[src/rtl/riscv_pkg.sv]
`default_nettype none
// ============================================================================
// riscv_pkg : RV32I opcode constants, class-bit indices and the decode bundle
// Rev 1.0   : initial handshake decode stage release
// ============================================================================
package riscv_pkg;

    localparam int c_XLEN    = 32;
    localparam int c_NUM_CLS = 11;

    localparam logic [6:0] c_OPC_LOAD    = 7'b0000011;
    localparam logic [6:0] c_OPC_MISCMEM = 7'b0001111;
    localparam logic [6:0] c_OPC_OPIMM   = 7'b0010011;
    localparam logic [6:0] c_OPC_AUIPC   = 7'b0010111;
    localparam logic [6:0] c_OPC_STORE   = 7'b0100011;
    localparam logic [6:0] c_OPC_OP      = 7'b0110011;
    localparam logic [6:0] c_OPC_LUI     = 7'b0110111;
    localparam logic [6:0] c_OPC_BRANCH  = 7'b1100011;
    localparam logic [6:0] c_OPC_JALR    = 7'b1100111;
    localparam logic [6:0] c_OPC_JAL     = 7'b1101111;
    localparam logic [6:0] c_OPC_SYSTEM  = 7'b1110011;

    localparam logic [6:0] c_F7_BASE = 7'b0000000;
    localparam logic [6:0] c_F7_ALT  = 7'b0100000;
    localparam logic [6:0] c_F7_MUL  = 7'b0000001;

    // Bit positions inside the one-hot dec_class vector
    localparam int c_CLS_LOAD    = 0;
    localparam int c_CLS_OPIMM   = 1;
    localparam int c_CLS_AUIPC   = 2;
    localparam int c_CLS_STORE   = 3;
    localparam int c_CLS_OP      = 4;
    localparam int c_CLS_LUI     = 5;
    localparam int c_CLS_BRANCH  = 6;
    localparam int c_CLS_JALR    = 7;
    localparam int c_CLS_JAL     = 8;
    localparam int c_CLS_SYSTEM  = 9;
    localparam int c_CLS_MISCMEM = 10;

    typedef enum logic [2:0] {
        IMM_NONE = 3'd0,
        IMM_I    = 3'd1,
        IMM_S    = 3'd2,
        IMM_B    = 3'd3,
        IMM_U    = 3'd4,
        IMM_J    = 3'd5
    } imm_fmt_t;

    typedef struct packed {
        logic [4:0]           rs1;
        logic [4:0]           rs2;
        logic [4:0]           rd;
        logic                 rs1en;
        logic                 rs2en;
        logic                 rden;
        logic                 immen;
        logic                 pcen;
        logic [c_XLEN-1:0]    imm;
        logic [2:0]           funct3;
        logic [6:0]           funct7;
        logic [c_NUM_CLS-1:0] cls;
        logic                 is_m;
        logic                 illegal;
        logic [c_XLEN-1:0]    pc;
    } dec_bundle_t;

    function automatic logic [c_XLEN-1:0] sext12(input logic [11:0] v);
        return {{(c_XLEN-12){v[11]}}, v};
    endfunction

endpackage
`default_nettype wire

[src/rtl/riscv_decode_comb.sv]
`default_nettype none
// ============================================================================
// riscv_decode_comb : combinational RV32I instruction word -> decode bundle
// Rev 1.0           : initial handshake decode stage release
// ============================================================================
module riscv_decode_comb
    import riscv_pkg::*;
#(
    parameter bit ENABLE_M   = 1'b1,
    parameter bit ENABLE_SYS = 1'b1,
    parameter bit ILL_ZERO   = 1'b1
) (
    input  logic [31:0]       i_ir,
    input  logic [c_XLEN-1:0] i_pc,
    output dec_bundle_t       o_dec
);

    logic [6:0]           w_opc;
    logic [2:0]           w_f3;
    logic [6:0]           w_f7;
    logic [c_NUM_CLS-1:0] w_cls;
    imm_fmt_t             w_fmt;
    logic                 w_ill;
    logic                 w_mul;
    logic                 w_keep;
    logic                 w_rs1en;
    logic                 w_rs2en;
    logic                 w_rden;
    logic                 w_immen;
    logic                 w_pcen;
    logic [c_XLEN-1:0]    w_imm;

    assign w_opc = i_ir[6:0];
    assign w_f3  = i_ir[14:12];
    assign w_f7  = i_ir[31:25];

    always_comb begin
        w_cls = '0;
        w_fmt = IMM_NONE;
        w_ill = 1'b0;
        w_mul = 1'b0;
        case (w_opc)
            c_OPC_LOAD: begin
                w_cls[c_CLS_LOAD] = 1'b1;
                w_fmt = IMM_I;
            end
            c_OPC_OPIMM: begin
                w_cls[c_CLS_OPIMM] = 1'b1;
                w_fmt = IMM_I;
                // Shift immediates reuse the funct7 field; only SRAI may set bit 30
                if (w_f3 == 3'b001 && w_f7 != c_F7_BASE)
                    w_ill = 1'b1;
                if (w_f3 == 3'b101 && w_f7 != c_F7_BASE && w_f7 != c_F7_ALT)
                    w_ill = 1'b1;
            end
            c_OPC_AUIPC: begin
                w_cls[c_CLS_AUIPC] = 1'b1;
                w_fmt = IMM_U;
            end
            c_OPC_STORE: begin
                w_cls[c_CLS_STORE] = 1'b1;
                w_fmt = IMM_S;
            end
            c_OPC_OP: begin
                w_cls[c_CLS_OP] = 1'b1;
                if (w_f7 == c_F7_MUL && ENABLE_M)
                    w_mul = 1'b1;
                else if (w_f7 != c_F7_BASE && w_f7 != c_F7_ALT)
                    w_ill = 1'b1;
            end
            c_OPC_LUI: begin
                w_cls[c_CLS_LUI] = 1'b1;
                w_fmt = IMM_U;
            end
            c_OPC_BRANCH: begin
                w_cls[c_CLS_BRANCH] = 1'b1;
                w_fmt = IMM_B;
            end
            c_OPC_JALR: begin
                w_cls[c_CLS_JALR] = 1'b1;
                w_fmt = IMM_I;
                if (w_f3 != 3'b000)
                    w_ill = 1'b1;
            end
            c_OPC_JAL: begin
                w_cls[c_CLS_JAL] = 1'b1;
                w_fmt = IMM_J;
            end
            c_OPC_SYSTEM: begin
                w_cls[c_CLS_SYSTEM] = 1'b1;
                w_ill = !ENABLE_SYS;
            end
            c_OPC_MISCMEM: begin
                w_cls[c_CLS_MISCMEM] = 1'b1;
                w_ill = !ENABLE_SYS;
            end
            default: w_ill = 1'b1;
        endcase
        if (i_ir[1:0] != 2'b11)
            w_ill = 1'b1;
    end

    always_comb begin
        w_imm = '0;
        case (w_fmt)
            IMM_I:   w_imm = sext12(i_ir[31:20]);
            IMM_S:   w_imm = sext12({i_ir[31:25], i_ir[11:7]});
            IMM_B:   w_imm = {{(c_XLEN-12){i_ir[31]}}, i_ir[7], i_ir[30:25], i_ir[11:8], 1'b0};
            IMM_U:   w_imm = {i_ir[31:12], 12'b0};
            IMM_J:   w_imm = {{(c_XLEN-20){i_ir[31]}}, i_ir[19:12], i_ir[20], i_ir[30:21], 1'b0};
            default: w_imm = '0;
        endcase
    end

    // Enables come from the raw class so ILL_ZERO alone decides what an illegal word exposes
    assign w_keep  = !(ILL_ZERO && w_ill);
    assign w_pcen  = w_keep & (w_cls[c_CLS_JAL] | w_cls[c_CLS_BRANCH] | w_cls[c_CLS_AUIPC]);
    assign w_rs1en = w_keep & (w_cls[c_CLS_JALR] | w_cls[c_CLS_BRANCH] | w_cls[c_CLS_LOAD]
                             | w_cls[c_CLS_STORE] | w_cls[c_CLS_OP] | w_cls[c_CLS_OPIMM]);
    assign w_rs2en = w_keep & (w_cls[c_CLS_BRANCH] | w_cls[c_CLS_STORE] | w_cls[c_CLS_OP]);
    assign w_rden  = w_keep & (w_cls[c_CLS_LUI] | w_cls[c_CLS_AUIPC] | w_cls[c_CLS_JALR]
                             | w_cls[c_CLS_JAL] | w_cls[c_CLS_LOAD] | w_cls[c_CLS_OP]
                             | w_cls[c_CLS_OPIMM]);
    assign w_immen = w_keep & (w_fmt != IMM_NONE);

    always_comb begin
        o_dec         = '0;
        o_dec.rs1en   = w_rs1en;
        o_dec.rs2en   = w_rs2en;
        o_dec.rden    = w_rden;
        o_dec.immen   = w_immen;
        o_dec.pcen    = w_pcen;
        o_dec.rs1     = w_rs1en ? i_ir[19:15] : 5'd0;
        o_dec.rs2     = w_rs2en ? i_ir[24:20] : 5'd0;
        o_dec.rd      = w_rden  ? i_ir[11:7]  : 5'd0;
        o_dec.imm     = w_immen ? w_imm : '0;
        o_dec.funct3  = w_f3;
        o_dec.funct7  = w_f7;
        o_dec.cls     = w_ill ? '0 : w_cls;
        o_dec.is_m    = w_mul & !w_ill;
        o_dec.illegal = w_ill;
        o_dec.pc      = i_pc;
    end

endmodule
`default_nettype wire

[src/rtl/decode_stage_hs.sv]
`default_nettype none
// ============================================================================
// decode_stage_hs : RV32I decode stage, valid/ready on both sides, 2-entry skid
// Rev 1.0         : initial handshake decode stage release
// ============================================================================
module decode_stage_hs
    import riscv_pkg::*;
#(
    parameter int XLEN       = 32,
    parameter bit ENABLE_M   = 1'b1,
    parameter bit ENABLE_SYS = 1'b1,
    parameter bit ILL_ZERO   = 1'b1
) (
    input  logic            clk,
    input  logic            reset,
    input  logic            flush,
    input  logic            in_valid,
    output logic            in_ready,
    input  logic [31:0]     in_ir,
    input  logic [XLEN-1:0] in_pc,
    output logic            out_valid,
    input  logic            out_ready,
    output logic [4:0]      dec_rs1,
    output logic [4:0]      dec_rs2,
    output logic [4:0]      dec_rd,
    output logic            dec_rs1en,
    output logic            dec_rs2en,
    output logic            dec_rden,
    output logic            dec_immen,
    output logic            dec_pcen,
    output logic [XLEN-1:0] dec_imm,
    output logic [2:0]      dec_funct3,
    output logic [6:0]      dec_funct7,
    output logic [10:0]     dec_class,
    output logic            dec_is_m,
    output logic            dec_illegal,
    output logic [XLEN-1:0] dec_pc
);

    dec_bundle_t w_dec;
    dec_bundle_t r_main;
    dec_bundle_t r_skid;
    logic        r_main_valid;
    logic        r_skid_valid;
    logic        w_in_fire;
    logic        w_main_free;

    riscv_decode_comb #(
        .ENABLE_M   (ENABLE_M),
        .ENABLE_SYS (ENABLE_SYS),
        .ILL_ZERO   (ILL_ZERO)
    ) u_decode (
        .i_ir  (in_ir),
        .i_pc  (in_pc),
        .o_dec (w_dec)
    );

    assign in_ready    = !r_skid_valid;
    assign w_in_fire   = in_valid && in_ready;
    assign w_main_free = !r_main_valid || out_ready;

    always_ff @(posedge clk or posedge reset) begin
        if (reset) begin
            r_main       <= '0;
            r_skid       <= '0;
            r_main_valid <= 1'b0;
            r_skid_valid <= 1'b0;
        end else if (flush) begin
            r_main_valid <= 1'b0;
            r_skid_valid <= 1'b0;
        end else if (w_main_free) begin
            // Skid always refills main before new input so ordering is kept
            if (r_skid_valid) begin
                r_main       <= r_skid;
                r_main_valid <= 1'b1;
                r_skid_valid <= 1'b0;
            end else if (w_in_fire) begin
                r_main       <= w_dec;
                r_main_valid <= 1'b1;
            end else begin
                r_main_valid <= 1'b0;
            end
        end else if (w_in_fire) begin
            r_skid       <= w_dec;
            r_skid_valid <= 1'b1;
        end
    end

    assign out_valid   = r_main_valid;
    assign dec_rs1     = r_main.rs1;
    assign dec_rs2     = r_main.rs2;
    assign dec_rd      = r_main.rd;
    assign dec_rs1en   = r_main.rs1en;
    assign dec_rs2en   = r_main.rs2en;
    assign dec_rden    = r_main.rden;
    assign dec_immen   = r_main.immen;
    assign dec_pcen    = r_main.pcen;
    assign dec_imm     = r_main.imm;
    assign dec_funct3  = r_main.funct3;
    assign dec_funct7  = r_main.funct7;
    assign dec_class   = r_main.cls;
    assign dec_is_m    = r_main.is_m;
    assign dec_illegal = r_main.illegal;
    assign dec_pc      = r_main.pc;

endmodule
`default_nettype wire

[config.mk]
export PLATFORM = asap7
export DESIGN_NAME = decode_stage_hs
export DESIGN_NICKNAME = d
export VERILOG_FILES = /design/src/rtl/riscv_pkg.sv /design/src/rtl/riscv_decode_comb.sv /design/src/rtl/decode_stage_hs.sv
export SDC_FILE = /design/constraint.sdc
export NUM_CORES = 1
export LEC_CHECK = 0
export ABC_AREA = 1
export CORE_AREA = 2.5 2.5 24.8 25
export CORNER = TC
export DETAILED_ROUTE_END_ITERATION = 8
export DIE_AREA = 0 0 27.3 27.5
export DONT_BUFFER_PORTS = 1
export GPL_TIMING_DRIVEN = 1
export SYNTH_ARGS = -nofsm -noshare
export SYNTH_HDL_FRONTEND = slang
export SYNTH_SLANG_ARGS = --single-unit
[constraint.sdc]
# times in ps, capacitances in fF
create_clock -name clk -period 710 [get_ports clk]
set_clock_uncertainty 20 [all_clocks]
set_input_delay 177.5 -clock clk [delete_from_list [all_inputs] [get_ports clk]]
set_output_delay 177.5 -clock clk [all_outputs]
set_load 2 [all_outputs]
# Yosys cells after proc, flatten, opt, wreduce, memory -nomap -nowiden
# Cells that the tools add are included.
[totals] reg_bits=216 inputBits=69 out_inout_bits=109 wordCells=132
[classes] n_eq_ne=21 muxes=36 n_bitwise=23 n_reduce_logical=20
[ops] cell="107-bit two-way mux" n=2
[ops] cell="32-bit one-hot mux with 5 select lines" n=1
[ops] cell="32-bit two-way mux" n=1
[ops] cell="7-bit equality test (second input constant)" n=4
[ops] cell="1-bit two-way mux" n=26
[ops] cell="7-bit by 6-bit equality test with 1-bit output (second input constant)" n=3
[ops] cell="5-bit two-way mux" n=3
[ops] cell="1-bit OR" n=15
[ops] cell="3-bit one-hot mux with 5 select lines" n=1
[ops] cell="7-bit by 5-bit equality test with 1-bit output (second input constant)" n=2
[ops] cell="11-bit two-way mux" n=1
[ops] cell="3-bit equality test (second input constant)" n=3
[ops] cell="3-bit nonzero test" n=3
[ops] cell="8-bit OR reduction" n=1
[ops] cell="7-bit by 1-bit equality test with 1-bit output (second input constant)" n=1
[ops] cell="7-bit by 2-bit equality test with 1-bit output (second input constant)" n=1
[ops] cell="7-bit by 4-bit equality test with 1-bit output (second input constant)" n=1
[ops] cell="7-bit by 6-bit inequality test with 1-bit output (second input constant)" n=1
[ops] cell="7-bit nonzero test" n=1
[ops] cell="1-bit bitwise AND" n=6
[ops] cell="3-bit by 1-bit equality test with 1-bit output (second input constant)" n=2
[ops] cell="3-bit by 2-bit equality test with 1-bit output (second input constant)" n=2
[ops] cell="3-bit AND reduction" n=2
[ops] cell="1-bit logical AND" n=5
[ops] cell="other kinds (8)" n=12

# Depth between registers and ports, before layout
# Gate-level depths: netlist of the first run.
[logic_depth] depth_word=12 ltp_mapped=13 ltp_nobuf=11

# Modules after synthesis
# A second synthesis of the first run with hierarchy kept.
[hier_totals] cells_unflattened=1539 area_unflattened_um2=208.465
[by_module_without_submodules] module="decode_stage_hs" n_inst=1 cells_per_inst=1300 area_each_um2=184.627 seq_area_each_um2=81.881
[by_module_without_submodules] module="riscv_decode_comb" n_inst=1 cells_per_inst=239 area_each_um2=23.838 seq_area_each_um2=0.000

# Worst setup path after synthesis of the first run
# OpenSTA, ideal clock, no wires.
[synth_timing] path_kind="input to register" start="in in_ir[5]" end="reg r_skid[66] (netlist name)" setup_time_ps=18.8 arrival_ps=411.5 required_ps=671.2 setup_slack_ps=259.7 path_stages=12 path_buffers=3 cell_sequence="BUFx4f > NAND3x1 > NOR2x2 > NAND2x1 > NOR2x1 > NOR2x1 > NAND2x2 > NOR2x2 > BUFx6f > BUFx12f > AND2x2 > AO21x2"
[synth_between] elab_chain_cells=7 word_cells_on_any_way=27 classes_between="16 x eq/ne; 5 x mux; 1 x bitwise; 5 x reduce/logical"
[synth_lines] item="start: declaration" line_no="decode_stage_hs.sv:19" rtl="input logic [31:0] in_ir,"
[synth_lines] item="parallel branches: the longest is 6 deep, another holds 32-bit one-hot mux with 5 select lines"
[synth_lines] item="32-bit two-way mux (*)" line_no="riscv_decode_comb.sv:136" rtl="o_dec.imm = w_immen ? w_imm : '0;"
[synth_lines] item="end signal: assignment" line_no="decode_stage_hs.sv:84" rtl="r_skid <= w_dec;"
[synth_lines] item="end: declaration" line_no="decode_stage_hs.sv:42" rtl="dec_bundle_t r_skid;"
# Mark *: on every way between the ends.
# A chain may end at the register's enable or synchronous reset.

# Worst setup path in the final report of the first run
[layout_timing] start="in in_ir[5]" end="reg r_skid[56] (netlist name)"
# The elaborated chain is that of the path after synthesis.

==> flow_summary_export.csv, run 1 <==
group,metric,value,unit
logic_synthesis,ys_ff_latch,216,
clock_tree,cts_htree_levels,1,
floorplan,initial_core_util,34.90,%
timing,slew_violations,91,
setup_path,regToRegSetupSlack,247,ps
final_layout,fin_nets,1434,
setup_path,arrival,535,ps
status,violations,"slew limit",
logic_synthesis,syn-cell-area,171.9,sq um
global_route,grt_pass1_wl,6048,um
global_route,grt_overflow,0,
setup_path,cp-startpoint,"in_ir[5]",
timing,worstMarginPinSlew,359.7,ps
floorplan,die_area,750.8,sq um
power,p_sw,0.2825,mW
logic_synthesis,synthArstFlopShare,100.0,%
timing,rsz0062_at_grt,"false",
timing,setup_tns,0,ps
logic_synthesis,synth.area.top_cells,"DFFASRHQNx1 (48%), AO21x1 (11%), NOR2x1 (8.9%)",
detailed_routing,wire_per_inst,2.645,um
floorplan,ios,178,
global_route,grt.total_usage,6.348,%
clock_tree,cts_tree,"done",
timing,max_slew_margin,-12.40,%
power,clockPowerShare,33.1,%
timing,finalCritPeriodShare,68.63,%
setup_path,r2r-end,"r_skid[79]",
place,dp_hpwl,2815,um
global_route,grt_max_degree,119,
logic_synthesis,synthXorXnorAreaFrac,0,%
logic_synthesis,synth_compound_area_share,24.43,%
clock_tree,cts_sinks,216,
min_path,hp-class,"register to register",
detailed_routing,post_drt_via_cell_ratio,7.153,
clock_tree,cts_buffers,15,
place,port-buffer-count,0,
floorplan,placementRows,82,
detailed_routing,drt_iter0_drc,219,
clock_tree,clk_latency,83,ps
logic_synthesis,ys_types,38,
power,swShare,31.80,%
logic_synthesis,netlist_instances,1208,
detailed_routing,routed_wirelength,4065,um
logic_synthesis,synthAdderAreaFrac,0,%
clock_tree,cts_resized,0,
clock_tree,cts_buffer_depth,3,
min_path,holdPathStages,1,
detailed_routing,drt_pass1_iterations,4,
final_layout,n_antenna_cell,0,
clock_tree,post-cts-setup-buffers,0,
floorplan,coreArea,492.6,sq um
setup_path,cpPeakStageDelay,68,ps
logic_synthesis,synth_comb_area_leader,"compound AO/OA/AOI/OAI gates",
logic_synthesis,syn_area_per_cell,0.1423,sq um
setup_path,worstSetupPathType,"primary input to register",
setup_path,crit_path_end_kind,"register",
timing,timing.fmax,2.052,GHz
global_route,use_m3,11.40,%
setup_path,cp_slowest_cell,"OAI21x1",
logic_synthesis,synth_warnings,1,
logic_synthesis,yosys.area.top_type,"DFFASRHQNx1",
logic_synthesis,ys_seq_area_share,47.63,%
power,peakVddDrop,2.048,mV
final_layout,area_growth,8.209,%
detailed_routing,drc,0,
setup_path,path_cells,"NAND2x2 -> NOR2x1 -> OAI21x1 -> OAI21x1 -> INVx1 -> AND2x2 -> NOR2x2 -> BUFx6f -> NAND3x1 -> OAI21x1",
floorplan,die_y,27.50,um
clock_tree,cts_root_buf,"BUFx8",
setup_path,path_max_fanout,41,
logic_synthesis,yosys.area_share.simple,20.03,%
logic_synthesis,synth_top_area_share,47.63,%
power,powerDensity,4776,nW/um^2
power,p_comb_share,20.5,%
setup_path,reg2reg_depth,5,
final_layout,drive_gt1_share,9.468,%
clock_tree,clk_pin_slew,15,ps
final_layout,utilization,37.77,%
power,p_seq_share,46.5,%
detailed_routing,vias,10994,
global_route,grt_use_m2,14.93,%
power,internal_power,0.6059,mW
timing,hold_viol,0,
global_route,grt_pass1_vias,9711,
clock_tree,hold_buffers,0,
timing,setup_viol,0,
logic_synthesis,yosys-top-cells-count,"AO21x1 (219), DFFASRHQNx1 (216), NOR2x1 (174), INVx1 (132), OAI21x1 (85)",
setup_path,worstPathRequired,757,ps
job,max_cap_violations,0,
floorplan,dieWidth,27.30,um
global_route,m4_usage,2.588,%
logic_synthesis,synth.most_common_cell,"AO21x1",
power,p_leak,120.5,nW
detailed_routing,antenna_left,0,
global_route,grt-busiest-layer,"M2",
setup_path,crit_top_cell,"OAI21x1",
status,status,"complete, but fails checks",
setup_path,crit_path_end,"r_skid[56]",
setup_path,r2r-start,"r_skid_valid",
timing,layout_min_cycle_time,487.3,ps
logic_synthesis,synthFlopType,"DFFASRHQNx1",
place,gp_congestion,0.5403,
setup_path,start_kind,"primary input",
==> logic make-up (layout without fill, tap and decap cells) <==
| group | count (synthesis) | count (layout) |
|---|---|---|
| buf+inv | 221 | 171 |
| simple gates | 359 | 359 |
| flops | 216 | 216 |
| compound gates | 411 | 411 |
| other cells | 1 | 216 |
==> flip-flops by register name, summed over array words and instances (netlist names) <==
| name | flops |
|---|---|
| dec_imm | 32 |
| dec_rd | 5 |
| dec_pc | 32 |
| dec_pcen | 1 |
| dec_rs1en | 1 |
| dec_immen | 1 |
| dec_is_m | 1 |
| dec_illegal | 1 |
| r_skid_valid | 1 |
| dec_funct3 | 3 |
| dec_rs1 | 5 |
| dec_funct7 | 7 |
| dec_rs2 | 5 |
| dec_rs2en | 1 |
| out_valid | 1 |
| dec_class | 11 |
| r_skid | 107 |
| dec_rden | 1 |
==> worst max-delay path, delay by kind of cell <==
family / cells / cell delay (ps)
compound gates: 3 / 125
buf+inv: 2 / 78
simple gates: 5 / 134
==> worst min path at each step <==
| stage | startpoint | endpoint |
|---|---|---|
| after floorplan | r_skid[56] | r_skid[56] |
| after global placement | r_skid[57] | r_skid[57] |
| after detailed placement | r_skid[59] | r_skid[59] |
| after CTS | r_skid[59] | r_skid[59] |
| after global routing | r_skid[58] | r_skid[58] |
| final | r_skid[78] | r_skid[78] |
==> placed cells by master, fill, tap and decap left out, types with 3 or more instances in the layout <==
master	synthesis	final
INVx1	132	129
OA21x2	4	4
AO21x2	10	10
INVx4	1	3
BUFx16f	0	12
NAND2x2	8	8
BUFx6f	7	7
BUFx10	0	3
DFFASRHQNx1	216	216
NOR2x1	174	174
OAI22x1	13	13
NOR3x1	8	8
TIEHIx1	1	216
NAND2x1	83	83
NOR2x2	6	6
BUFx2	66	3
AND2x2	53	53
AO21x1	219	219
BUFx8	0	5
OAI21x1	85	85
AOI21x1	71	71
NAND3x1	20	20
==> power by group through the flow <==
stage,combinational (mW),sequential (mW),clock (mW)
finish,0.182,0.413,0.294
global route,0.194,0.417,0.311
CTS,0.184,0.413,0.298
detailed placement,0.183,0.419,0
global placement,0.181,0.418,0
floorplan,0.169,0.415,0
==> final cells by class <==
| cell class | count | area (sq um) |
|---|---|---|
| Clock buffer | 22 | 5.351 |
| Clock inverter | 3 | 0.5249 |
| Fill cell | 2340 | 306.5 |
| Inverter | 136 | 6.211 |
| Multi-Input combinational cell | 770 | 76.44 |
| Sequential cell | 216 | 81.88 |
| Tap cell | 164 | 4.782 |
| Tie cell | 216 | 9.448 |
| Timing Repair Buffer | 10 | 1.400 |
==> per-layer routing <==
layer  routed length, um  share of wire (%)  vias to the layer above
M2                  1560                 38                     6227
M7                     0                  0                        -
M1                     -                  -                     3973
M4                   491                 12                      134
M6                     0                  0                        2
M5                   243                6.0                        4
M3                  1769                 44                      654
==> through the flow <==
step | worst slack [ps] | total power [mW] | area, sq um | std cells | hold slack, ps
after floorplan | 224.2 | 0.5837 | 181.3 | 1423 | 33.92
after global placement | 155.8 | 0.5995 | 180.2 | 1512 | 35.62
after detailed placement | 153.4 | 0.6022 | 180.2 | 1512 | 36.19
after CTS | 238.5 | 0.8952 | 186.0 | 1537 | 35.78
after global routing | 216.6 | 0.9213 | 186.0 | 1537 | 36.66
final | 222.7 | 0.8885 | 186.0 | 1537 | 35.16
Power figures use the tool's default switching activity.
==> run 2, diff against run 1 <==
==> constraint.sdc (replaced) <==
# times in ps, capacitances in fF
create_clock -name clk -period 453 [get_ports clk]
set_clock_uncertainty 20 [all_clocks]
set_input_delay 113.25 -clock clk [delete_from_list [all_inputs] [get_ports clk]]
set_output_delay 113.25 -clock clk [all_outputs]
set_load 2 [all_outputs]
==> run 2 against run 1 <==
Against the previous run: the run now ends clean; via count unchanged; die area unchanged; final cell count grew 1.2%; largest power group unchanged.
==> flow_summary_export.csv, run 2 (synthesis gave the netlist of run 1 again) <==
group,metric,value,unit
final_layout,largest_register,"r_skid",
timing,timing.final.ws_setup,48.96,ps
setup_path,reg2reg_depth,6,
place,gp_congestion,0.5548,
detailed_routing,drc,0,
setup_path,regToRegSetupSlack,49,ps
setup_path,r2r-start,"r_skid_valid",
timing,finalCritPeriodShare,89.19,%
timing,setup_tns,0,ps
final_layout,largest_reg_flops,107,
setup_path,worstPathRequired,505,ps
timing,worstMarginPinSlew,286.2,ps
timing,slew_violations,0,
final_layout,fin_nets,1453,
clock_tree,cts_buffers,15,
job,max_cap_violations,0,
power,peakVddDrop,3.669,mV
final_layout,area_growth,9.227,%
place,port-buffer-count,0,
global_route,grt.total_usage,6.451,%
detailed_routing,dr_wl_m4,461,um
clock_tree,cts_root_buf,"BUFx8",
detailed_routing,antenna_left,0,
clock_tree,cts_tree,"done",
final_layout,utilization,38.12,%
final_layout,final_cell_mix,"AO21x1 (219), DFFASRHQNx1 (216), TIEHIx1 (216), NOR2x1 (174), INVx1 (129)",
detailed_routing,post_drt_via_cell_ratio,7.070,
detailed_routing,vias,10994,
detailed_routing,m3_length,1836,um
final_layout,final_area,187.8,sq um
setup_path,start_kind,"register",
final_layout,n_antenna_cell,0,
place,dp_hpwl,2939,um
final_layout,drive_gt1_share,10.64,%
floorplan,ios,178,
global_route,grt_max_degree,108,
detailed_routing,drt_iter0_drc,264,
power,powerDensity,7389,nW/um^2
floorplan,coreArea,492.6,sq um
power,p_total,1.388,mW
timing,hold_viol,0,
floorplan,die_area,750.8,sq um
floorplan,die_y,27.50,um
setup_path,crit_path_end_kind,"register",
timing,setup_viol,0,
floorplan,placementRows,82,
place,post_dp_cell_area,182.1,sq um
status,status,"finished, final reports clean",
timing,timing.fmax,2.475,GHz
setup_path,worstSetupPathType,"register to register",
min_path,worstHoldEndpoint,"r_skid[106]",
place,dp_slack,43.86,ps
global_route,grt_overflow,0,
setup_path,path_max_fanout,107,
floorplan,dieWidth,27.30,um
global_route,grt_pass1_wl,6114,um
clock_tree,cts_htree_levels,1,
clock_tree,cts_resized,0,
global_route,grt_pass1_vias,9857,
clock_tree,clk_latency,83,ps
clock_tree,clk_pin_slew,16,ps
timing,layout_min_cycle_time,404.0,ps
place,placedCellCount,1530,
timing,max_slew_margin,10.56,%
detailed_routing,drt_pass1_iterations,4,
min_path,worst_hold_startpoint,"in_ir[19]",
setup_path,r2r-end,"dec_funct7[2]",
detailed_routing,wire_per_inst,2.641,um
timing,rsz0062_at_grt,"false",
detailed_routing,routed_wirelength,4107,um
final_layout,final_common_cell,"AO21x1",
power,p_leak,124.8,nW
detailed_routing,wl_m2,1592,um
min_path,hp-class,"primary input to register",
final_layout,fin_cells,1555,
clock_tree,cts_sinks,216,
setup_path,arrival,456,ps
timing,holdWs,12.67,ps
floorplan,initial_core_util,34.90,%
min_path,holdPathStages,1,
clock_tree,cts_buffer_depth,3,
[run 2: layout make-up]
class	instances	area, sq um
clock buffers	19	5.030
clock inverters	5	0.5395
fillers	2337	304.8
inverters	136	6.211
multi-input cells	770	76.44
flip-flops and latches	216	81.88
well taps	164	4.782
tie cells	216	9.448
repair buffers	29	3.455
[run 2: metal layers]
layer	vias up	global-route usage, %	part of all wire, %
M5	2	2.244	5.3
M3	553	12.04	45
M4	125	2.780	11
M7	-	0	0
M1	4010	-	-
M2	6304	14.72	39
M6	0	0	0
[run 2: worst max-delay path: stages (launching register included)]
cell and delay, ps:
DFFASRHQNx1 78, INVx4 42, OAI21x1 20, NOR2x1 25, BUFx6f 67, NOR2x1 36
AO21x1 29
[run 2: repair_timing]
| item | in CTS | in global routing |
|---|---|---|
| hold buffers | 1 | 0 |
| setup buffers | 0 | 0 |
| hold endpoints to repair | 9 | 0 |
[run 2: power breakdown]
part	switching (mW)	total [mW]	internal, mW
registers	0.0745	0.647	0.572
logic	0.158	0.287	0.130
clock network	0.214	0.453	0.240
total	0.446	1.39	0.942
[run 2: worst max-delay path by stage]
stage                 start             to  slack, ps  cells past startpoint
6_report       r_skid_valid  dec_funct7[2]         49                      6
5_1_grt        r_skid_valid  dec_funct7[2]         46                      6
4_1_cts        r_skid_valid       in_ready         73                      1
3_5_place_dp       in_ir[1]     r_skid[62]         44                     11
3_3_place_gp       in_ir[1]     r_skid[62]         46                     11
2_1_floorplan         reset   dec_class[0]         31                      1
==> run 3, diff against run 2 <==
--- a/config.mk
+++ b/config.mk
@@ -12,6 +12,7 @@
 export DIE_AREA = 0 0 27.3 27.5
 export DONT_BUFFER_PORTS = 1
 export GPL_TIMING_DRIVEN = 1
+export PLACE_DENSITY = 0.58
 export SYNTH_ARGS = -nofsm -noshare
 export SYNTH_HDL_FRONTEND = slang
 export SYNTH_SLANG_ARGS = --single-unit
==> run 3 against run 2 <==
Against the previous run: via count grew 0.54%; first-iteration DRC count shrank 29%; sequential power is essentially flat; total power is essentially flat; wire length shrank 0.41%; register-to-register slack is essentially flat; cell area grew 0.12%; critical endpoint is now dec_funct7[3].
==> flow_summary_export.csv, run 3 (synthesis gave the netlist of run 1 again) <==
group,metric,value,unit
status,status,"finished, final reports clean",
final_layout,final_common_cell,"AO21x1",
detailed_routing,antenna_left,0,
timing,setup_viol,0,
timing,finalCritPeriodShare,89.07,%
final_layout,largest_reg_flops,107,
setup_path,path_max_fanout,107,
final_layout,n_antenna_cell,0,
detailed_routing,drc,0,
setup_path,arrival,455,ps
min_path,holdPathStages,1,
global_route,grt_pass1_vias,9856,
final_layout,fin_nets,1449,
detailed_routing,post_drt_via_cell_ratio,7.122,
clock_tree,clk_latency,84,ps
global_route,grt_max_degree,108,
floorplan,initial_core_util,34.90,%
floorplan,placementRows,82,
final_layout,largest_register,"r_skid",
global_route,grt.total_usage,6.394,%
global_route,grt_pass1_wl,6069,um
final_layout,drive_gt1_share,10.45,%
power,peakVddDrop,3.580,mV
timing,slew_violations,0,
floorplan,ios,178,
place,port-buffer-count,0,
floorplan,dieWidth,27.30,um
place,post_dp_cell_area,182.0,sq um
clock_tree,cts_buffer_depth,3,
clock_tree,cts_buffers,15,
power,powerDensity,7380,nW/um^2
setup_path,reg2reg_depth,6,
place,gp_congestion,0.5581,
clock_tree,hold_buffers,1,
final_layout,final_cell_mix,"AO21x1 (219), DFFASRHQNx1 (216), TIEHIx1 (216), NOR2x1 (174), INVx1 (129)",
setup_path,worstSetupPathType,"register to register",
timing,timing.final.ws_setup,49.50,ps
place,dp_hpwl,2909,um
floorplan,coreArea,492.6,sq um
detailed_routing,routed_wirelength,4090,um
clock_tree,cts_sinks,216,
timing,holdWs,12.55,ps
detailed_routing,vias,11053,
clock_tree,post-cts-setup-buffers,0,
clock_tree,cts_root_buf,"BUFx8",
setup_path,crit_path_end_kind,"register",
detailed_routing,wire_per_inst,2.635,um
power,p_leak,124.5,nW
setup_path,start_kind,"register",
setup_path,worstPathRequired,505,ps
timing,timing.fmax,2.478,GHz
place,dp_slack,42.11,ps
final_layout,final_area,188.0,sq um
floorplan,die_area,750.8,sq um
clock_tree,cts_htree_levels,1,
detailed_routing,drt_iter0_drc,187,
clock_tree,cts_tree,"done",
final_layout,area_growth,9.354,%
clock_tree,clk_pin_slew,17,ps
clock_tree,cts_resized,0,
detailed_routing,drt_pass1_iterations,4,
global_route,grt_overflow,0,
timing,hold_viol,0,
timing,max_slew_margin,10.03,%
min_path,hp-class,"primary input to register",
timing,setup_tns,0,ps
timing,rsz0062_at_grt,"false",
timing,layout_min_cycle_time,403.5,ps
floorplan,die_y,27.50,um
job,max_cap_violations,0,
final_layout,fin_cells,1552,
timing,worstMarginPinSlew,287.9,ps
place,placedCellCount,1526,
run 3: critical path: stages (launching register included):
cell         delay [ps]
DFFASRHQNx1          77
INVx4                42
OAI21x1              20
NOR2x1               26
BUFx6f               70
NOR2x1               35
AO21x1               29
run 3: routing by layer:
metal  share of wire (%)  global-route usage, %  wire (um)  vias to the layer above
M7                     0                      0          0                        -
M6                     0                      0          0                        2
M5                   5.4                  2.233        221                        4
M4                    11                  2.816        463                      137
M3                    44                  11.60       1795                      578
M2                    39                  14.92       1608                     6329
M1                     -                      -          -                     4003
run 3: final cells by class:
| type | instances | area, sq um |
|---|---|---|
| Timing Repair Buffer | 25 | 3.281 |
| Sequential cell | 216 | 81.88 |
| Clock buffer | 20 | 5.001 |
| Fill cell | 2365 | 304.6 |
| Multi-Input combinational cell | 770 | 76.44 |
| Clock inverter | 5 | 0.9623 |
| Tie cell | 216 | 9.448 |
| Tap cell | 164 | 4.782 |
| Inverter | 136 | 6.211 |
run 3: through the flow:
| stage | utilization, % | power (mW) |
|---|---|---|
| floorplan | - | 0.9148 |
| global placement | 36.94 | 0.9411 |
| detailed placement | 36.94 | 0.9454 |
| CTS | 38.17 | 1.399 |
| global route | 38.17 | 1.440 |
| finish | 38.17 | 1.388 |
run 3: path summary, 6_finish.rpt:
check                             start             to  slack (ps)
min reg2reg                  r_skid[57]     r_skid[57]          35
max reg2reg                r_skid_valid  dec_funct7[3]          49
min                           in_pc[20]     r_skid[20]          13
max                        r_skid_valid  dec_funct7[3]          49
min in group asynchronous         reset     r_skid[62]          22
max in group asynchronous         reset     r_skid[11]         252
run 3: power breakdown:
group,leakage (nW),switching [mW],internal [mW],total (mW)
logic,81.1,0.157,0.129,0.287
registers,35.1,0.0744,0.572,0.647
clock network,8.33,0.217,0.237,0.454
total,125,0.449,0.938,1.39
